The PDK used here is ASAP7 with modified .lib files: the timing, capacitance and power values were changed, while the .lef, .gds and wire RC files are unchanged. All results below are for the modified .lib, and differ from what the original PDK gives.

===== src/rtl/lut_div_pkg.sv =====
// Shared types and elaboration-time helpers for the constant-divisor radix-4 divider.
package lut_div_pkg;

    typedef enum logic [1:0] {
        StIdle,
        StRun,
        StDone
    } state_e;

    localparam int unsigned DIV_W = 16;
    localparam int unsigned STEPS = 8;
    localparam int unsigned A_MIN = 1;
    localparam int unsigned A_MAX = 4095;

    // k*a reduced to the rw+2 bit width of the trial-remainder datapath
    function automatic int unsigned lut_multiple(input int unsigned a, input int unsigned k,
                                                 input int unsigned rw);
        return (a * k) % (32'd1 << (rw + 2));
    endfunction

endpackage


===== src/rtl/lut_div_digit.sv =====
// One radix-4 step: compare the trial remainder against 1A/2A/3A, pick the digit, subtract.
module lut_div_digit
    import lut_div_pkg::*;
#(
    parameter int unsigned RW = 12
) (
    input  logic [RW+1:0] i_t,
    input  logic [RW+1:0] i_m1,
    input  logic [RW+1:0] i_m2,
    input  logic [RW+1:0] i_m3,
    output logic [1:0]    o_q,
    output logic [RW-1:0] o_r
);

    logic [RW+1:0] w_sub;

    always_comb begin
        o_q   = 2'd0;
        w_sub = '0;
        if (i_t >= i_m3) begin
            o_q   = 2'd3;
            w_sub = i_m3;
        end else if (i_t >= i_m2) begin
            o_q   = 2'd2;
            w_sub = i_m2;
        end else if (i_t >= i_m1) begin
            o_q   = 2'd1;
            w_sub = i_m1;
        end
    end

    // t - q*A < A, so the top two bits of the difference are always zero
    assign o_r = RW'(i_t - w_sub);

endmodule


===== src/rtl/lut_div_const_seq.sv =====
// Sequential divider by a compile-time constant: one radix-4 quotient digit per cycle,
// valid/ready handshake on both sides, result held until accepted.
module lut_div_const_seq
    import lut_div_pkg::*;
#(
    parameter int unsigned A_const = 2,
    parameter int unsigned RW      = 12
) (
    input  logic             i_clk,
    input  logic             i_rst,
    input  logic             i_in_valid,
    output logic             o_in_ready,
    input  logic [DIV_W-1:0] i_dividend,
    output logic             o_out_valid,
    input  logic             i_out_ready,
    output logic [DIV_W-1:0] o_quotient,
    output logic [RW-1:0]    o_remainder
);

    if ((A_const < A_MIN) || (A_const > A_MAX)) begin : g_bad_a
        $error("lut_div_const_seq: A_const %0d outside 1..4095", A_const);
    end
    if ((RW < 1) || ((A_const - 1) >= (64'd1 << RW))) begin : g_bad_rw
        $error("lut_div_const_seq: RW %0d cannot hold A_const-1", RW);
    end

    localparam logic [RW+1:0] M1 = (RW + 2)'(lut_multiple(A_const, 1, RW));
    localparam logic [RW+1:0] M2 = (RW + 2)'(lut_multiple(A_const, 2, RW));
    localparam logic [RW+1:0] M3 = (RW + 2)'(lut_multiple(A_const, 3, RW));

    state_e           r_state;
    logic [DIV_W-1:0] r_d;
    logic [RW-1:0]    r_r;
    logic [DIV_W-1:0] r_q;
    logic [2:0]       r_cnt;
    logic             r_in_ready;
    logic             r_out_valid;

    logic [RW+1:0]    w_t;
    logic [1:0]       w_q;
    logic [RW-1:0]    w_r_next;

    assign w_t = {r_r, r_d[DIV_W-1:DIV_W-2]};

    lut_div_digit #(
        .RW (RW)
    ) u_digit (
        .i_t  (w_t),
        .i_m1 (M1),
        .i_m2 (M2),
        .i_m3 (M3),
        .o_q  (w_q),
        .o_r  (w_r_next)
    );

    always_ff @(posedge i_clk or posedge i_rst) begin
        if (i_rst) begin
            r_state     <= StIdle;
            r_d         <= '0;
            r_r         <= '0;
            r_q         <= '0;
            r_cnt       <= '0;
            r_in_ready  <= 1'b1;
            r_out_valid <= 1'b0;
        end else begin
            unique case (r_state)
                StIdle: begin
                    if (i_in_valid) begin
                        r_d        <= i_dividend;
                        r_r        <= '0;
                        r_q        <= '0;
                        r_cnt      <= '0;
                        r_in_ready <= 1'b0;
                        r_state    <= StRun;
                    end
                end
                StRun: begin
                    r_r   <= w_r_next;
                    r_d   <= {r_d[DIV_W-3:0], 2'b00};
                    r_q   <= {r_q[DIV_W-3:0], w_q};
                    r_cnt <= r_cnt + 3'd1;
                    if (r_cnt == 3'(STEPS - 1)) begin
                        r_out_valid <= 1'b1;
                        r_state     <= StDone;
                    end
                end
                StDone: begin
                    // Q and R are untouched here, so the result stays stable under backpressure
                    if (i_out_ready) begin
                        r_out_valid <= 1'b0;
                        r_in_ready  <= 1'b1;
                        r_state     <= StIdle;
                    end
                end
                default: begin
                    r_out_valid <= 1'b0;
                    r_in_ready  <= 1'b1;
                    r_state     <= StIdle;
                end
            endcase
        end
    end

    assign o_in_ready  = r_in_ready;
    assign o_out_valid = r_out_valid;
    assign o_quotient  = r_q;
    assign o_remainder = r_r;

endmodule


===== config.mk =====
export PLATFORM = asap7
export DESIGN_NAME = lut_div_const_seq
export DESIGN_NICKNAME = d
export VERILOG_FILES = /design/src/rtl/lut_div_pkg.sv /design/src/rtl/lut_div_digit.sv /design/src/rtl/lut_div_const_seq.sv
export SDC_FILE = /design/constraint.sdc
export NUM_CORES = 1
export LEC_CHECK = 0
export BUFFER_PORTS_ARGS = -buffer_cell BUFx2_ASAP7_75t_R
export CORE_UTILIZATION = 53
export CORNER = TC
export CTS_BUF_LIST = BUFx4_ASAP7_75t_R BUFx8_ASAP7_75t_R
export DETAILED_ROUTE_END_ITERATION = 8
export GPL_ROUTABILITY_DRIVEN = 0
export PLACE_DENSITY = 0.74
export SLEW_MARGIN = 40
export SYNTH_ARGS = -nofsm -noshare
export SYNTH_HDL_FRONTEND = slang
export SYNTH_HIERARCHICAL = 1
export SYNTH_MINIMUM_KEEP_SIZE = 0
export SYNTH_SLANG_ARGS = --single-unit
export TC_NLDM_LIB_FILES = /design/modified/asap7sc7p5t_AO_RVT_TT_nldm_211120.lib /design/modified/asap7sc7p5t_INVBUF_RVT_TT_nldm_220122.lib /design/modified/asap7sc7p5t_OA_RVT_TT_nldm_211120.lib /design/modified/asap7sc7p5t_SIMPLE_RVT_TT_nldm_211120.lib /design/modified/asap7sc7p5t_SEQ_RVT_TT_nldm_220123.lib

===== constraint.sdc =====
# times in ps, capacitances in fF
create_clock -name i_clk -period 690 [get_ports i_clk]
set_input_delay 69 -clock i_clk [delete_from_list [all_inputs] [get_ports i_clk]]
set_output_delay 69 -clock i_clk [all_outputs]
set_load 1 [all_outputs]

===== asap7_excerpts/config.mk =====
# Some lines of asap7/config.mk
# The design's config.mk overrides what is set with ?=.
export DONT_USE_CELLS          = *x1p*_ASAP7* *xp*_ASAP7*
export DONT_USE_CELLS          += SDF* ICG*
export PLACE_DENSITY ?= 0.60
export MIN_ROUTING_LAYER       ?= M2
export MIN_CLK_ROUTING_LAYER   ?= M4
export MAX_ROUTING_LAYER       ?= M7

===== asap7_excerpts/tech.lef =====
# Some lines of asap7/lef/asap7_tech_1x_201209.lef
LAYER M2
  TYPE ROUTING ;
  DIRECTION HORIZONTAL ;
  WIDTH 0.018 ;
  PITCH 0.045 0.036 ;
END M2
LAYER M3
  TYPE ROUTING ;
  DIRECTION VERTICAL ;
  PITCH 0.036 ;
  WIDTH 0.018 ;
END M3
LAYER M4
  TYPE ROUTING ;
  DIRECTION HORIZONTAL ;
  PITCH 0.048 ;
  WIDTH 0.024 ;
END M4
LAYER M5
  TYPE ROUTING ;
  DIRECTION VERTICAL ;
  PITCH 0.048 ;
  WIDTH 0.024 ;
END M5
LAYER M6
  TYPE ROUTING ;
  DIRECTION HORIZONTAL ;
  PITCH 0.064 ;
  WIDTH 0.032 ;
END M6
LAYER M7
  TYPE ROUTING ;
  DIRECTION VERTICAL ;
  PITCH 0.064 ;
  WIDTH 0.032 ;
  TYPE ROUTING ;
  DIRECTION VERTICAL ;
END M7
# Some lines of asap7/lef/asap7sc7p5t_28_R_1x_220121a.lef
SITE asap7sc7p5t
  CLASS CORE ;
  SIZE 0.054 BY 0.270 ;
END asap7sc7p5t

===== asap7_excerpts/setRC.tcl =====
# Some lines of asap7/setRC.tcl
# Resistance in kohm and capacitance in fF, per um of wire. Final timing uses extracted values instead.
set_layer_rc -layer M2 -resistance 4.62311E-02 -capacitance 1.84542E-01
set_layer_rc -layer M3 -resistance 3.63251E-02 -capacitance 1.53955E-01
set_layer_rc -layer M4 -resistance 2.03083E-02 -capacitance 1.89434E-01
set_layer_rc -layer M5 -resistance 1.93005E-02 -capacitance 1.71593E-01
set_layer_rc -layer M6 -resistance 1.18619E-02 -capacitance 1.76146E-01
set_layer_rc -layer M7 -resistance 1.25311E-02 -capacitance 1.47030E-01
set_wire_rc -signal -resistance 3.23151E-02 -capacitance 1.73323E-01
set_wire_rc -clock -resistance 5.13971E-02 -capacitance 1.44549E-01

===== asap7_excerpts/modified/cells.lib =====
/* modified .lib: these are not the original PDK's values */
/* An excerpt, not the whole library; the values are the modified ones that the flow read. It holds,
   for a selection of cell families, the type with the most total area after synthesis (run 1). It
   also covers part of the worst setup path after layout (run 1). Some of that path's arcs have
   their delay table, with only the index points near the path's slews and loads. Of an arc's
   conditions, only those that set its delay on the path are kept. The other tables are samples, cut
   to their first index points. Units and nominal conditions, the same in each file, are given once.
   Other cells, attributes and tables are omitted. */
/* /design/modified/asap7sc7p5t_AO_RVT_TT_nldm_211120.lib (modified) */
library (asap7sc7p5t_AO_RVT_TT_nldm_211120) {
  delay_model : table_lookup;
  capacitive_load_unit (1,ff);
  leakage_power_unit : "1pW";
  time_unit : "1ps";
  voltage_unit : "1V";
  nom_voltage : 0.7;
  lu_table_template (delay_template_7x7_x1) {
    variable_1 : input_net_transition;
    variable_2 : total_output_net_capacitance;
  }
  cell (AO32x1_ASAP7_75t_R) {
    area : 0.11664;
    leakage_power () {
      value : 65.4214;
    }
    pin (Y) {
      direction : output;
      function : "(A1 * A2 * A3) + (B1 * B2)";
      max_capacitance : 46.08;
      timing () {
        related_pin : "A2";
        timing_sense : positive_unate;
        timing_type : combinational;
        when : "(A1 * A3 * B1 * !B2)";
        cell_rise (delay_template_7x7_x1) {
          index_1 ("5, 10, 20");
          index_2 ("1.44, 2.88, 5.76");
          values ( \
            "16.2971, 20.3265, 27.6672", \
            "17.0762, 21.1, 28.4431", \
            "18.5588, 22.5842, 29.9312" \
          );
        }
      }
    }
    pin (A1) {
      direction : input;
      capacitance : 0.587807;
    }
    pin (A2) {
      direction : input;
      capacitance : 0.48774;
    }
    pin (A3) {
      direction : input;
      capacitance : 0.544433;
    }
    pin (B1) {
      direction : input;
      capacitance : 0.51837;
    }
    pin (B2) {
      direction : input;
      capacitance : 0.469326;
    }
  }
}
/* /design/modified/asap7sc7p5t_INVBUF_RVT_TT_nldm_220122.lib (modified) */
library (asap7sc7p5t_INVBUF_RVT_TT_nldm_211120) {
  lu_table_template (delay_template_7x7_x1) {
    variable_1 : input_net_transition;
    variable_2 : total_output_net_capacitance;
  }
  power_lut_template (power_template_7x7_x1) {
    variable_1 : input_transition_time;
    variable_2 : total_output_net_capacitance;
  }
  cell (BUFx2_ASAP7_75t_R) {
    area : 0.0729;
    leakage_power () {
      value : 117.326;
    }
    pin (Y) {
      direction : output;
      function : "A";
      max_capacitance : 92.16;
      timing () {
        related_pin : "A";
        timing_sense : positive_unate;
        timing_type : combinational;
        cell_rise (delay_template_7x7_x1) {
          index_1 ("5, 10, 20");
          index_2 ("1.44, 2.88, 5.76");
          values ( \
            "9.5979, 11.477, 14.8632", \
            "10.6054, 12.445, 15.8933", \
            "12.4363, 14.2884, 17.6597" \
          );
        }
      }
    }
    pin (A) {
      direction : input;
      capacitance : 0.544965;
    }
  }
  cell (INVx1_ASAP7_75t_R) {
    area : 0.04374;
    leakage_power () {
      value : 28.1373;
    }
    pin (Y) {
      direction : output;
      function : "!A";
      max_capacitance : 46.08;
      timing () {
        related_pin : "A";
        timing_sense : negative_unate;
        timing_type : combinational;
        cell_rise (delay_template_7x7_x1) {
          index_1 ("20, 40, 80, 160");
          index_2 ("5.76, 11.52, 23.04");
          values ( \
            "24.6677, 41.8318, 76.3846", \
            "30.371, 47.5099, 81.9265", \
            "41.2829, 59.2444, 93.5028", \
            "56.8258, 80.636, 117.045" \
          );
        }
      }
      internal_power () {
        related_pin : "A";
        rise_power (power_template_7x7_x1) {
          index_1 ("5, 10");
          index_2 ("0.72, 1.44, 2.88");
          values ( \
            "0.115497, 0.118519, 0.120561", \
            "0.110425, 0.113276, 0.114149" \
          );
        }
      }
    }
    pin (A) {
      direction : input;
      capacitance : 0.545537;
    }
  }
}
/* /design/modified/asap7sc7p5t_OA_RVT_TT_nldm_211120.lib (modified) */
library (asap7sc7p5t_OA_RVT_TT_nldm_211120) {
  lu_table_template (delay_template_7x7_x1) {
    variable_1 : input_net_transition;
    variable_2 : total_output_net_capacitance;
  }
  cell (OA211x2_ASAP7_75t_R) {
    area : 0.11664;
    leakage_power () {
      value : 166.368;
    }
    pin (Y) {
      direction : output;
      function : "(A1 * B * C) + (A2 * B * C)";
      max_capacitance : 92.16;
    }
    pin (A1) {
      direction : input;
      capacitance : 0.517378;
    }
    pin (A2) {
      direction : input;
      capacitance : 0.547922;
    }
    pin (B) {
      direction : input;
      capacitance : 0.417441;
    }
    pin (C) {
      direction : input;
      capacitance : 0.428721;
    }
  }
  cell (OA31x2_ASAP7_75t_R) {
    area : 0.2187;
    pin (Y) {
      direction : output;
      function : "(A1 * B1) + (A2 * B1) + (A3 * B1)";
      max_capacitance : 92.16;
      timing () {
        related_pin : "A3";
        timing_sense : positive_unate;
        timing_type : combinational;
        cell_fall (delay_template_7x7_x1) {
          index_1 ("5, 10, 20, 40");
          index_2 ("1.44, 2.88, 5.76");
          values ( \
            "13.9865, 16.0731, 19.4965", \
            "14.706, 16.7994, 20.2317", \
            "16.3847, 18.4683, 21.9028", \
            "19.4187, 21.5634, 25.0291" \
          );
        }
      }
    }
    pin (A1) {
      direction : input;
      capacitance : 0.934661;
    }
    pin (A2) {
      direction : input;
      capacitance : 0.939496;
    }
    pin (A3) {
      direction : input;
      capacitance : 1.12746;
    }
    pin (B1) {
      direction : input;
      capacitance : 0.531908;
    }
  }
}
/* /design/modified/asap7sc7p5t_SIMPLE_RVT_TT_nldm_211120.lib (modified) */
library (asap7sc7p5t_SIMPLE_RVT_TT_nldm_211120) {
  lu_table_template (delay_template_7x7_x1) {
    variable_1 : input_net_transition;
    variable_2 : total_output_net_capacitance;
  }
  power_lut_template (power_template_7x7_x1) {
    variable_1 : input_transition_time;
    variable_2 : total_output_net_capacitance;
  }
  cell (AND2x2_ASAP7_75t_R) {
    area : 0.08748;
    leakage_power () {
      value : 100.357;
    }
    pin (Y) {
      direction : output;
      function : "(A * B)";
      max_capacitance : 92.16;
    }
    pin (A) {
      direction : input;
      capacitance : 0.526825;
    }
    pin (B) {
      direction : input;
      capacitance : 0.573691;
    }
  }
  cell (AND3x1_ASAP7_75t_R) {
    area : 0.08748;
    pin (Y) {
      direction : output;
      function : "(A * B * C)";
      max_capacitance : 46.08;
      timing () {
        related_pin : "C";
        timing_sense : positive_unate;
        timing_type : combinational;
        cell_fall (delay_template_7x7_x1) {
          index_1 ("80, 160, 320");
          index_2 ("0.72, 1.44, 2.88");
          values ( \
            "22.1375, 24.0788, 27.4384", \
            "28.8135, 30.9365, 34.4435", \
            "37.7465, 40.1778, 44.0076" \
          );
        }
      }
    }
    pin (A) {
      direction : input;
      capacitance : 0.642833;
    }
    pin (B) {
      direction : input;
      capacitance : 0.602786;
    }
    pin (C) {
      direction : input;
      capacitance : 0.601996;
    }
  }
  cell (FAx1_ASAP7_75t_R) {
    area : 0.20412;
    pin (CON) {
      direction : output;
      function : "(!A * !B) + (!A * !CI) + (!B * !CI)";
      max_capacitance : 46.08;
      timing () {
        related_pin : "B";
        timing_sense : negative_unate;
        timing_type : combinational;
        when : "(!A * CI)";
        cell_rise (delay_template_7x7_x1) {
          index_1 ("10, 20");
          index_2 ("1.44, 2.88, 5.76");
          values ( \
            "18.6691, 26.321, 41.3809", \
            "20.809, 28.4654, 43.6013" \
          );
        }
      }
    }
    pin (SN) {
      direction : output;
      function : "(A * B * !CI) + (A * !B * CI) + (!A * B * CI) + (!A * !B * !CI)";
      max_capacitance : 46.08;
    }
    pin (A) {
      direction : input;
      capacitance : 2.101;
    }
    pin (B) {
      direction : input;
      capacitance : 2.29622;
    }
    pin (CI) {
      direction : input;
      capacitance : 1.71863;
    }
  }
  cell (MAJx2_ASAP7_75t_R) {
    area : 0.13122;
    leakage_power () {
      value : 222.204;
    }
    pin (Y) {
      direction : output;
      function : "(A * B) + (A * C) + (B * C)";
      max_capacitance : 92.16;
    }
    pin (A) {
      direction : input;
      capacitance : 0.687261;
    }
    pin (B) {
      direction : input;
      capacitance : 1.29687;
    }
    pin (C) {
      direction : input;
      capacitance : 1.10286;
    }
  }
  cell (NAND2x1_ASAP7_75t_R) {
    area : 0.08748;
    leakage_power () {
      value : 74.8131;
    }
    pin (Y) {
      direction : output;
      function : "(!A) + (!B)";
      max_capacitance : 46.08;
      timing () {
        related_pin : "A";
        timing_sense : negative_unate;
        timing_type : combinational;
        cell_fall (delay_template_7x7_x1) {
          index_1 ("5, 10, 20");
          index_2 ("2.88, 5.76");
          values ( \
            "11.1211, 17.7983", \
            "12.2375, 18.9166", \
            "14.246, 20.9506" \
          );
        }
      }
    }
    pin (A) {
      direction : input;
      capacitance : 0.851557;
    }
    pin (B) {
      direction : input;
      capacitance : 0.851685;
    }
  }
  cell (NOR2x1_ASAP7_75t_R) {
    area : 0.08748;
    leakage_power () {
      value : 88.6278;
    }
    pin (Y) {
      direction : output;
      function : "(!A * !B)";
      max_capacitance : 46.08;
      timing () {
        related_pin : "A";
        timing_sense : negative_unate;
        timing_type : combinational;
        cell_fall (delay_template_7x7_x1) {
          index_1 ("40, 80");
          index_2 ("0.72, 1.44");
          values ( \
            "16.2983, 19.7909", \
            "22.0378, 26.4676" \
          );
        }
      }
    }
    pin (A) {
      direction : input;
      capacitance : 1.19162;
    }
    pin (B) {
      direction : input;
      capacitance : 1.21044;
    }
  }
  cell (OR3x1_ASAP7_75t_R) {
    area : 0.08748;
    leakage_power () {
      value : 67.1748;
    }
    pin (Y) {
      direction : output;
      function : "(A) + (B) + (C)";
      max_capacitance : 46.08;
      timing () {
        related_pin : "C";
        timing_sense : positive_unate;
        timing_type : combinational;
        cell_fall (delay_template_7x7_x1) {
          index_1 ("5, 10");
          index_2 ("5.76, 11.52, 23.04");
          values ( \
            "50.1585, 70.2281, 109.552", \
            "51.3277, 71.4196, 110.751" \
          );
        }
      }
    }
    pin (A) {
      direction : input;
      capacitance : 0.556018;
    }
    pin (B) {
      direction : input;
      capacitance : 0.519878;
    }
    pin (C) {
      direction : input;
      capacitance : 0.520147;
    }
  }
  cell (TIEHIx1_ASAP7_75t_R) {
    area : 0.04374;
    leakage_power () {
      value : 0.68393;
    }
    pin (H) {
      direction : output;
      function : "1";
    }
  }
  cell (XNOR2x2_ASAP7_75t_R) {
    area : 0.16038;
    leakage_power () {
      value : 208.153;
    }
    pin (Y) {
      direction : output;
      function : "(A * B) + (!A * !B)";
      max_capacitance : 92.16;
      internal_power () {
        related_pin : "B";
        when : "!A";
        rise_power (power_template_7x7_x1) {
          index_1 ("5, 10, 20");
          index_2 ("1.44, 2.88, 5.76");
          values ( \
            "0.342784, 0.34827, 0.353662", \
            "0.340012, 0.345271, 0.350465", \
            "0.335931, 0.34119, 0.34668" \
          );
        }
      }
    }
    pin (A) {
      direction : input;
      capacitance : 0.953202;
    }
    pin (B) {
      direction : input;
      capacitance : 0.921541;
    }
  }
  cell (XOR2x2_ASAP7_75t_R) {
    area : 0.16038;
    pin (Y) {
      direction : output;
      function : "(A * !B) + (!A * B)";
      max_capacitance : 92.16;
      timing () {
        related_pin : "B";
        timing_sense : negative_unate;
        timing_type : combinational;
        when : "A";
        cell_rise (delay_template_7x7_x1) {
          index_1 ("5, 10");
          index_2 ("1.44, 2.88");
          values ( \
            "34.1612, 38.141", \
            "35.9886, 39.9688" \
          );
        }
      }
    }
    pin (A) {
      direction : input;
      capacitance : 0.90242;
    }
    pin (B) {
      direction : input;
      capacitance : 0.95259;
    }
  }
}
/* /design/modified/asap7sc7p5t_SEQ_RVT_TT_nldm_220123.lib (modified) */
library (asap7sc7p5t_SEQ_RVT_TT_nldm_220123) {
  lu_table_template (delay_template_7x7) {
    variable_1 : input_net_transition;
    variable_2 : total_output_net_capacitance;
  }
  power_lut_template (passive_power_template_7x1) {
    variable_1 : input_transition_time;
  }
  cell (DFFASRHQNx1_ASAP7_75t_R) {
    area : 0.37908;
    leakage_power () {
      value : 230.844;
    }
    pin (QN) {
      direction : output;
      function : "IQN";
      max_capacitance : 46.08;
      timing () {
        related_pin : "CLK";
        timing_sense : non_unate;
        timing_type : rising_edge;
        cell_rise (delay_template_7x7) {
          index_1 ("10, 20, 40");
          index_2 ("0.72, 1.44");
          values ( \
            "37.1075, 40.7369", \
            "39.4563, 43.0978", \
            "43.3616, 46.992" \
          );
        }
      }
    }
    pin (CLK) {
      direction : input;
      capacitance : 0.402722;
      internal_power () {
        when : "(!D * !RESETN * !SETN * !QN)";
        rise_power (passive_power_template_7x1) {
          index_1 ("5, 10");
          values ( \
            "0.261674, 0.258826" \
          );
        }
      }
    }
    pin (D) {
      direction : input;
      capacitance : 0.488661;
    }
    pin (RESETN) {
      direction : input;
      capacitance : 0.643617;
    }
    pin (SETN) {
      direction : input;
      capacitance : 0.939122;
    }
    ff (IQN,IQNN) {
      clear : "!SETN";
      clocked_on : "CLK";
      next_state : "!D";
      preset : "!RESETN";
    }
  }
}

The following results are with the modified .lib, not the original.
# The excerpt's cells in the synthesized netlist (run 1)
synth_cells_by_type:
  columns: ["lib_cell", "n", "area_um2"]
  rows:
  - ["DFFASRHQNx1", 51, 19.333]
  - ["INVx1", 93, 4.068]
  - ["XNOR2x2", 24, 3.849]
  - ["AO32x1", 32, 3.732]
  - ["OA211x2", 23, 2.683]
  - ["OR3x1", 27, 2.362]
  - ["BUFx2", 28, 2.041]
  - ["NAND2x1", 19, 1.662]
  - ["AND2x2", 17, 1.487]
  - ["OA31x2", 6, 1.312]
  - ["XOR2x2", 8, 1.283]
  - ["MAJx2", 9, 1.181]
  - ["AND3x1", 8, 0.700]
  - ["NOR2x1", 6, 0.525]
  - ["FAx1", 1, 0.204]
  - ["TIEHIx1", 1, 0.044]
  - ["types not in the excerpt (28)", 135, 17.219]
  - ["all cells", 488, 63.685]

# Slew, load and delay along the final worst setup path (run 1)
# Loads are pin plus wire capacitance. Wire resistance can move a delay away from a plain table lookup.
layout_path_start:
  path_type: "register to register"
  launch_clk_at_ps: 31.0
layout_arcs:
  columns: ["lib_cell", "pins", "edge_in_out", "wire_delay_in_ps", "in_slew_ps", "fanout", "load_fF", "cell_delay_ps", "out_arrival_ps"]
  rows:
  - ["DFFASRHQNx1", "CLK to QN", "rise to rise", 0.0, 15.2, 1, 0.67, 38.0, 69.1]
  - ["INVx1", "A to Y", "rise to fall", 0.0, 12.7, 10, 9.07, 26.6, 95.7]
  - ["INVx1", "A to Y", "fall to rise", 0.9, 51.5, 7, 7.78, 39.4, 136.0]
  - ["NOR2x1", "A to Y", "rise to fall", 0.2, 59.3, 1, 1.16, 21.4, 157.7]
  - ["MAJx2", "C to Y", "fall to fall", 0.1, 21.3, 1, 0.71, 20.2, 178.0]
  - ["AO32x1", "B1 to Y", "fall to fall", 0.1, 7.4, 1, 0.88, 18.3, 196.4]
  - ["OR3x1", "C to Y", "fall to fall", 0.1, 8.0, 12, 11.18, 68.1, 264.6]
  - ["AND3x1", "C to Y", "fall to fall", 3.4, 91.3, 1, 1.09, 24.1, 292.1]
  - ["OAI22x1", "B1 to Y", "fall to rise", 0.1, 8.4, 2, 2.00, 10.6, 302.8]
  - ["INVx1", "A to Y", "rise to fall", 0.1, 20.4, 1, 2.35, 12.6, 315.5]
  - ["FAx1", "B to CON", "fall to rise", 0.1, 15.6, 3, 2.35, 24.7, 340.3]
  - ["OR2x2", "B to Y", "rise to rise", 0.1, 40.6, 2, 1.13, 29.3, 369.7]
  - ["AO32x1", "A2 to Y", "rise to rise", 0.0, 11.7, 2, 1.73, 18.0, 387.7]
  - ["NAND2x1", "A to Y", "rise to fall", 0.3, 14.0, 2, 2.90, 12.9, 401.0]
  - ["OA31x2", "A3 to Y", "fall to fall", 0.3, 17.9, 1, 1.06, 15.5, 416.7]
  - ["XOR2x2", "B to Y", "fall to rise", 0.1, 7.0, 1, 0.59, 32.5, 449.4]
  - ["AO32x1", "A3 to Y", "rise to rise", 0.0, 9.7, 1, 0.52, 14.2, 463.6]
layout_path_end:
  t_arrival_ps: 463.7
  required_time_ps: 710.3
  path_slack_ps: 246.7

The following results are with the modified .lib, not the original.
==> flow_summary.toml, run 1 <==
[sta]
hold_ws_ps = 38.1
period_minus_slack_ps = 443
period_share_pct = 64.2
setup_viol = 0
slew_headroom_pct = 44.6
max_freq_ghz = 2.26
final_hold_viol_count = 0
finalClockSkew_ps = 2.35
slew_violations = 0
worstMarginPinSlew_ps = 177
setup_tns_ps = 0
rsz0062_at_grt = "false"

[floorplan]
std_cell_rows = 40
core-area_sq_um = 118
die_h_um = 13.0
die_area_sq_um = 168
dieWidth_um = 13.0
ios = 50
initial_core_util_pct = 54.1

[synthesis]
yosysWarnings = 33
synth-adder-area-share_pct = 2.17
synth_area_leaders = "DFFASRHQNx1 30%, INVx1 6.4%, XNOR2x2 6.0%"
synth_comb_area_leader = "compound AO/OA/AOI/OAI gates"
yosysSeqAreaShare_pct = 30.4
synth_top_area_share_pct = 30.4
synth-seq-cells = 51
synth-simple-area-share_pct = 14.5
async_flop_share_pct = 100
syn_area_sq_um = 63.7
synth-xor-area-share_pct = 9.16
synthCells = 488
synth_flop_cell = "DFFASRHQNx1"
synth_top_cell_by_area = "DFFASRHQNx1"
avgSynthCellArea_sq_um = 0.131
synth_cell_types = 44
synth-compound-area-share_pct = 33.0

[critical_path]
cp_max_fo = 12
regToRegSetupSlack_ps = 247
start_kind = "register"
endpoint = "o_remainder[8]"
r2r_end = "o_remainder[8]"
crit_arrival_ps = 464
startpoint = "o_remainder[6]"
critPathRequiredTime_ps = 710
worstReg2RegStart = "o_remainder[6]"
ff2ff_path_depth = 16
cp-end-kind = "register"
crit_type = "reg2reg"

[pwr]
power_frac_seq_pct = 21.4
switching_power_mw = 0.385
ir_worst_vdd_uv = 5560
p_comb_share_pct = 73.5
p_sw_share_pct = 48.7
leakagePower_nw = 35.3
pwr-share-clk_pct = 5.1
internal_power_mw = 0.406
power_density_mw_per_mm2 = 10400

[drt]
viasPerCell = 6.31
first_iter_violations = 77
vias = 4799
drc_errors = 0
firstDrtPassIters = 3
totalWireLength_um = 1180
post_drt_wl_per_cell_um = 1.55
ant_nets = 0

[finish]
antenna_cells = 0
finalNetCount = 700
postLayoutCellArea_sq_um = 75.7
drive_gt1_share_pct = 28.1
area_delta_synth_final_pct = 18.9
post-route-util_pct = 64.3

[min_path]
hold_path_class = "reg2reg"

[clock_network]
holdBufCountCts = 0
clock-sinks = 51
clk_pin_slew_worst_paths_ps = 15
clk_latency_ps = 32
cts_tree = "done"
cts-root-buf = "BUFx4"
htree_levels = 2
cts_resized = 0
cts_buffer_depth = 2
postCtsSetupBuffers = 0
cts_made_buffers = 5

[grt]
grt_max_degree = 52
overflow = 0
grt_pass1_vias = 4491
grt_pass1_wl_um = 1980
grtUsageTotal_pct = 8.72

[place]
place_area_sq_um = 74.6
portBuffers = 49
dp_hpwl_um = 919

[run_status]
status = "finished clean"

[run]
drv_cap = 0
==> worst min path at each step <==
| stage | start | end | slack, ps | cells after the start |
|---|---|---|---|---|
| after floorplan | r_cnt[2] | r_cnt[2] | 37 | 1 |
| after global routing | r_d[11] | r_d[11] | 39 | 1 |
| after CTS | r_d[8] | r_d[8] | 38 | 1 |
| after detailed placement | r_d[8] | r_d[8] | 39 | 1 |
| after global placement | r_d[7] | r_d[7] | 38 | 1 |
| final | r_d[11] | r_d[11] | 38 | 1 |
==> layout by cell type, fill, tap and decap left out, types with 2 or more instances in the layout <==
master / synthesis / final
AND2x2: 17 / 17
AND3x1: 8 / 8
AND4x1: 4 / 4
AO211x2: 4 / 4
AO21x1: 11 / 11
AO221x1: 5 / 5
AO222x2: 2 / 2
AO22x1: 12 / 12
AO31x2: 3 / 3
AO32x1: 32 / 32
AOI211x1: 2 / 2
AOI21x1: 23 / 23
AOI22x1: 6 / 6
BUFx2: 28 / 49
BUFx4: 0 / 5
BUFx6f: 1 / 5
DFFASRHQNx1: 51 / 51
INVx1: 93 / 93
MAJx2: 9 / 9
NAND2x1: 19 / 19
NAND3x1: 5 / 5
NOR2x1: 6 / 6
NOR3x1: 2 / 2
OA211x2: 23 / 23
OA21x2: 17 / 17
OA22x2: 6 / 6
OA31x2: 6 / 6
OAI21x1: 6 / 6
OAI22x1: 2 / 2
OR2x2: 6 / 6
OR3x1: 27 / 27
OR4x1: 3 / 3
TIEHIx1: 1 / 60
TIELOx1: 1 / 105
XNOR2x1: 4 / 4
XNOR2x2: 24 / 24
XOR2x2: 8 / 8
==> sequential cells by signal, summed over array words and instances, names as in the netlist <==
register	count
r_cnt	3
r_state	2
o_quotient	16
o_in_ready	1
o_out_valid	1
r_d	16
o_remainder	12
==> routing by layer <==
layer	track usage (%)	up-vias	wire (um)
M1	-	1924	-
M2	19.8	2615	440
M3	18.8	229	615
M4	2.08	31	94
M5	1.68	0	24
M6	0	0	0
M7	0	-	0
==> Yosys cell counts, types with 11 or more instances <==
master / number
AO21x1: 11
INVx1: 93
XNOR2x2: 24
AO32x1: 32
OR3x1: 27
OA21x2: 17
BUFx2: 28
AOI21x1: 23
AND2x2: 17
OA211x2: 23
NAND2x1: 19
DFFASRHQNx1: 51
AO22x1: 12
==> worst max-delay path: stages (launching register included) <==
cell and delay (ps):
DFFASRHQNx1 38, INVx1 27, INVx1 39, NOR2x1 21
MAJx2 20, AO32x1 18, OR3x1 68, AND3x1 24
OAI22x1 11, INVx1 13, FAx1 25, OR2x2 29
AO32x1 18, NAND2x1 13, OA31x2 15, XOR2x2 33
AO32x1 14
==> cell families (layout without fill, tap and decap cells) <==
family,Yosys count,after routing
other cells,2,165
compound gates,163,163
xor+xnor,36,36
buf+inv,128,157
flops,51,51
fa+ha+maj,10,10
simple gates,98,98
==> per-stage QoR <==
| step | worst slack (ps) | instances | power, mW |
|---|---|---|---|
| after floorplan | 281 | 651 | 0.694 |
| after global placement | 257 | 747 | 0.738 |
| after detailed placement | 252 | 750 | 0.751 |
| after CTS | 250 | 758 | 0.791 |
| after global routing | 233 | 760 | 0.828 |
| final | 247 | 760 | 0.791 |
==> area by class of cell <==
cell class              count  area [sq um]
fillers                   677          42.1
multi-input cells         307          37.4
flip-flops and latches     51          19.3
tie cells                 165          7.22
repair buffers             55          4.39
inverters                  94          4.14
well taps                  80          2.33
clock buffers               6         0.685
clock inverters             2         0.190
==> power by group through the flow <==
stage                     sequential (mW)  combinational [mW]  clock (mW)
after floorplan                     0.166               0.528           0
after global placement              0.173               0.565           0
after detailed placement            0.174               0.577           0
after CTS                           0.172               0.579      0.0405
after global routing                0.172               0.614      0.0429
final                               0.169               0.582      0.0402
(Power assumes the default switching activity.)
==> inputs of run 2 (changes only) <==
Clock period 690 ps to 441 ps, I/O delays scaled along.
The following results are with the modified .lib, not the original.
==> flow_summary.toml, run 2 (synthesis results as in run 1) <==
[critical_path]
start_kind = "register"
ff2ff_path_depth = 14
path_delay_family = "simple AND/OR/NAND/NOR gates"
critPathSlowestCell = "OR5x1"
critPathRequiredTime_ps = 470
cp_max_fo = 15
worstReg2RegStart = "o_remainder[11]"
cp-end-kind = "register"
crit_type = "reg2reg"
max_stage_delay_ps = 57
regToRegSetupSlack_ps = 44
crit_buf_inv = 2
path_cells = "INVx1 -> XOR2x2 -> OR4x1 -> OR5x1 -> OA21x2 -> BUFx3 -> OA21x2 -> AO22x1 -> OR2x2 -> AO32x1 -> NAND2x1 -> OA31x2 -> XOR2x2 -> AO32x1"
crit_arrival_ps = 427
r2r_end = "o_remainder[8]"

[pwr]
power_density_mw_per_mm2 = 16500
leakagePower_nw = 35.5
p_comb_share_pct = 74.0
switching_power_mw = 0.617
internal_power_mw = 0.646
pwr-share-clk_pct = 5.1
power_frac_seq_pct = 20.9
p_sw_share_pct = 48.8
ir_worst_vdd_uv = 8200

[min_path]
hold_start = "i_dividend[0]"
hold_end = "r_d[0]"
hold_path_class = "in2reg"
whs_path_depth = 2

[finish]
area_delta_synth_final_pct = 20.1
finalNetCount = 712
antenna_cells = 0
drive_gt1_share_pct = 29.3
final_cell_mix = "105 x TIELOx1, 93 x INVx1, 60 x TIEHIx1"
final_common_cell = "TIELOx1"

[clock_network]
postCtsSetupBuffers = 0
cts_buffer_depth = 2
holdBufCountCts = 0
cts_resized = 0
clk_pin_slew_worst_paths_ps = 18
clock-sinks = 51
htree_levels = 2
cts-root-buf = "BUFx4"
clk_latency_ps = 33
cts_made_buffers = 5
cts_tree = "done"

[sta]
finalClockSkew_ps = 3.10
setup_viol = 0
period_minus_slack_ps = 397
final_hold_viol_count = 0
rsz0062_at_grt = "false"
slew_violations = 0
setup_tns_ps = 0
max_freq_ghz = 2.52
worstMarginPinSlew_ps = 90.3
slew_headroom_pct = 71.8
hold_ws_ps = 20.8
period_share_pct = 90.1

[floorplan]
core-area_sq_um = 118
ios = 50
std_cell_rows = 40
die_h_um = 13.0
die_area_sq_um = 168
dieWidth_um = 13.0
initial_core_util_pct = 54.1

[drt]
viasPerCell = 6.43
drc_errors = 0
post_drt_wl_per_cell_um = 1.57
ant_nets = 0
first_iter_violations = 106
vias = 4967
firstDrtPassIters = 4
totalWireLength_um = 1210

[grt]
grtUsageTotal_pct = 8.95
grt_max_degree = 52
grt_pass1_vias = 4541
overflow = 0
grt_pass1_wl_um = 2040

[run_status]
status = "finished clean"

[place]
dp_hpwl_um = 937
portBuffers = 49

[run]
drv_cap = 0
[run 2: changes by cell type in the layout (fill, tap and decap cells not counted), sizes merged]
cell	before	now
INV	96	97
BUF	61	72
[run 2: power groups by stage]
| stage | Clock, mW | Sequential (mW) | Combinational [mW] |
|---|---|---|---|
| after detailed placement | 0 | 0.267 | 0.930 |
| final | 0.0646 | 0.264 | 0.934 |
| after global placement | 0 | 0.266 | 0.917 |
| after global routing | 0.0696 | 0.267 | 0.985 |
| after floorplan | 0 | 0.260 | 0.826 |
| after CTS | 0.0659 | 0.264 | 0.934 |
[run 2: stage by stage]
stage	utilization [%]	worst slack [ps]	instance area [sq um]	power, mW	std cells
finish	64.9	43.7	76.5	1.26	772
detailed placement	64.2	47.5	75.6	1.20	764
global placement	64.2	52.6	75.6	1.18	764
floorplan	-	32.0	70.8	1.09	651
global route	64.9	29.8	76.5	1.32	772
CTS	64.9	45.2	76.5	1.26	772
[run 2: worst max path at each step]
| stage | depth (start not counted) | start | to | slack [ps] |
|---|---|---|---|---|
| 2_1_floorplan | 16 | o_remainder[10] | o_remainder[8] | 32 |
| 3_3_place_gp | 15 | o_remainder[11] | o_remainder[8] | 53 |
| 3_5_place_dp | 15 | o_remainder[11] | o_remainder[8] | 47 |
| 4_1_cts | 15 | o_remainder[11] | o_remainder[8] | 45 |
| 6_report | 14 | o_remainder[11] | o_remainder[8] | 44 |
| 5_1_grt | 15 | o_remainder[11] | o_remainder[8] | 30 |
[run 2: final cells by class]
cell class / instances / area, sq um
Tap cell: 80 / 2.33
Sequential cell: 51 / 19.3
Inverter: 94 / 4.14
Fill cell: 695 / 41.3
Clock inverter: 3 / 0.350
Tie cell: 165 / 7.22
Multi-Input combinational cell: 307 / 37.4
Timing Repair Buffer: 67 / 5.15
Clock buffer: 5 / 0.510
[run 2: worst register-to-register path, delay by kind of cell, from the launching register on]
kind,cells,stage delay (ps)
and+or+nand+nor,4,155
AOI/OAI and AO/OA,6,116
xor gates and xnor gates,2,58
DFF,1,38
buffers and inverters,2,28
[run 2: per-layer routing]
metal | GRT usage (%) | wire [um] | vias to the layer above
M1 | - | - | 1947
M2 | 20.5 | 437 | 2705
M3 | 19.4 | 645 | 283
M4 | 1.91 | 105 | 32
M5 | 1.53 | 24 | 0
M6 | 0 | 0 | 0
M7 | 0 | 0 | -
==> inputs of run 3 (changes only) <==
Settings changed: ABC_AREA from default to 1, CORE_MARGIN from default to 1.2.
The following results are with the modified .lib, not the original.
==> flow_summary.toml, run 3 <==
[critical_path]
start_kind = "register"
cp_max_fo = 12
critPathRequiredTime_ps = 461
crit_arrival_ps = 383
max_stage_delay_ps = 38
critPathSlowestCell = "DFFASRHQNx1"
path_delay_family = "simple AND/OR/NAND/NOR gates"
cp-end-kind = "register"
crit_buf_inv = 2
path_cells = "INVx1 -> NAND2x1 -> AND4x1 -> AND2x2 -> NAND2x1 -> OAI21x1 -> INVx2 -> OR2x2 -> NAND3x1 -> AND2x2 -> NAND2x1 -> OAI21x1 -> AND2x2 -> OAI21x1 -> NAND2x2 -> AO22x1"
crit_type = "reg2reg"

[sta]
period_minus_slack_ps = 362
hold_ws_ps = 20.6
setup_viol = 0
rsz0062_at_grt = "false"
final_hold_viol_count = 0
slew_violations = 0
max_freq_ghz = 2.76
period_share_pct = 82.1
setup_slack_ps = 78.8
finalClockSkew_ps = 2.36
worstMarginPinSlew_ps = 139
setup_tns_ps = 0
slew_headroom_pct = 56.6

[synthesis]
async_flop_share_pct = 100
synth_area_leaders = "DFFASRHQNx1 25%, OAI21x1 13%, NAND2x1 12%"
avgSynthCellArea_sq_um = 0.118
synth_top_cell_by_area = "DFFASRHQNx1"
synth-seq-cells = 51
yosysMostFrequentCell = "INVx1"
synth_cell_types = 38
synthCells = 661
yosysSeqAreaShare_pct = 24.9
syn_area_sq_um = 77.7
synth_flop_cell = "DFFASRHQNx1"
ys_top_cells_by_count = "116 x INVx1, 109 x NAND2x1, 87 x OAI21x1, 55 x AND2x2, 51 x DFFASRHQNx1"
synth_top_area_share_pct = 24.9
yosysWarnings = 33

[clock_network]
postCtsSetupBuffers = 0
htree_levels = 2
clk_latency_ps = 32
clock-sinks = 51
cts_tree = "done"
cts_buffer_depth = 2
cts_made_buffers = 5
cts_resized = 0
cts-root-buf = "BUFx4"
clk_pin_slew_worst_paths_ps = 16
holdBufCountCts = 0

[finish]
drive_gt1_share_pct = 21.4
area_delta_synth_final_pct = 14.8
finalNetCount = 886
multi_input_area_sq_um = 48.7
regArea_sq_um = 19.3
postLayoutCellArea_sq_um = 89.3
fin_cells = 954
post-route-util_pct = 62.4
antenna_cells = 0
final_common_cell = "INVx1"
final_cell_mix = "116 x INVx1, 115 x TIELOx1, 109 x NAND2x1"
nFillCells = 822

[place]
place_inst = 946
dp_hpwl_um = 1160
dp_slack_ps = 83.3
portBuffers = 49
place_area_sq_um = 88.5

[drt]
ant_nets = 0
viasPerCell = 5.92
route.top_layer_used = "M5"
firstDrtPassIters = 4
wl_m4_um = 78
post_drt_wl_per_cell_um = 1.48
vias = 5645
totalWireLength_um = 1420
first_iter_violations = 100
drc_errors = 0
wl_m3_um = 764
wl_m2_um = 544

[floorplan]
core-area_sq_um = 143
dieWidth_um = 14.5
die_area_sq_um = 211
ios = 50
die_h_um = 14.5
std_cell_rows = 44
initial_core_util_pct = 54.3

[pwr]
total_power_mw = 1.42
switching_power_mw = 0.794
power_frac_seq_pct = 17.6
ir_worst_vdd_uv = 3790
pwr-share-clk_pct = 4.0
internal_power_mw = 0.627
p_sw_share_pct = 55.9
leakagePower_nw = 44.6
p_comb_share_pct = 78.4
power_density_mw_per_mm2 = 15900

[min_path]
hold_path_class = "in2reg"

[grt]
grt_pass1_wl_um = 2430
grtUsageTotal_pct = 8.54
grt_pass1_vias = 5384
grt_max_degree = 39
overflow = 0

[run_status]
status = "finished clean"

[run]
drv_cap = 0
run 3: cell count changes in the layout (fill, tap and decap cells not counted), sizes merged, moves of 10 or more:
| cell | previous run | this run |
|---|---|---|
| AND2 | 17 | 58 |
| AO21 | 11 | 30 |
| AO22 | 13 | 29 |
| AO32 | 32 | 0 |
| AOI21 | 23 | 43 |
| BUF | 72 | 57 |
| INV | 97 | 137 |
| NAND2 | 19 | 125 |
| OA21 | 17 | 5 |
| OA211 | 23 | 0 |
| OAI21 | 6 | 87 |
| OR3 | 27 | 0 |
| TIELO | 105 | 115 |
| XNOR2 | 28 | 6 |
run 3: metal layers:
| metal | vias up | GRT usage (%) |
|---|---|---|
| M3 | 215 | 19.0 |
| M2 | 3066 | 19.1 |
| M1 | 2331 | - |
| M4 | 33 | 1.43 |
| M6 | 0 | 0 |
| M5 | 0 | 1.35 |
| M7 | - | 0 |
run 3: final cells by class:
type	count	area share, %
clock buffer	5	0.572
inverter	134	7.29
tap	88	2.87
tie	175	8.58
sequential	51	21.7
timing repair buffer	52	4.30
clock inverter	3	0.212
multi-input combinational	446	54.5
run 3: final timing paths:
check / to / from / depth (start not counted) / slack (ps)
worst max-delay path: o_remainder[8] / o_remainder[11] / 16 / 79
worst min-delay path: r_d[0] / i_dividend[0] / 3 / 21
worst max register to register: o_remainder[8] / o_remainder[11] / 16 / 79
worst min register to register: r_d[1] / r_d[1] / 1 / 38
max in group asynchronous: r_d[9] / i_rst / 3 / 349
min in group asynchronous: o_quotient[6] / i_rst / 2 / 31
run 3: logic make-up (layout without fill, tap and decap cells):
family | count (synthesis) | in the layout | synth area share [%]
simple gates | 211 | 211 | 26.0
flops | 51 | 51 | 24.9
compound gates | 213 | 213 | 32.2
other cells | 2 | 175 | 0.113
xor+xnor | 12 | 12 | 2.61
buf+inv | 162 | 194 | 12.4
fa+ha+maj | 10 | 10 | 1.78
run 3: power groups by stage:
stage          Combinational, mW  Clock (mW)  Sequential [mW]
4_1_cts                     1.11      0.0569            0.251
3_5_place_dp                1.11           0            0.254
3_3_place_gp                1.10           0            0.253
6_report                    1.11      0.0564            0.251
2_1_floorplan               1.03           0            0.248
5_1_grt                     1.18      0.0603            0.254
run 3: worst min-delay path, stage by stage:
cell and delay, ps:
BUFx2 8, INVx1 6, OAI22x1 5
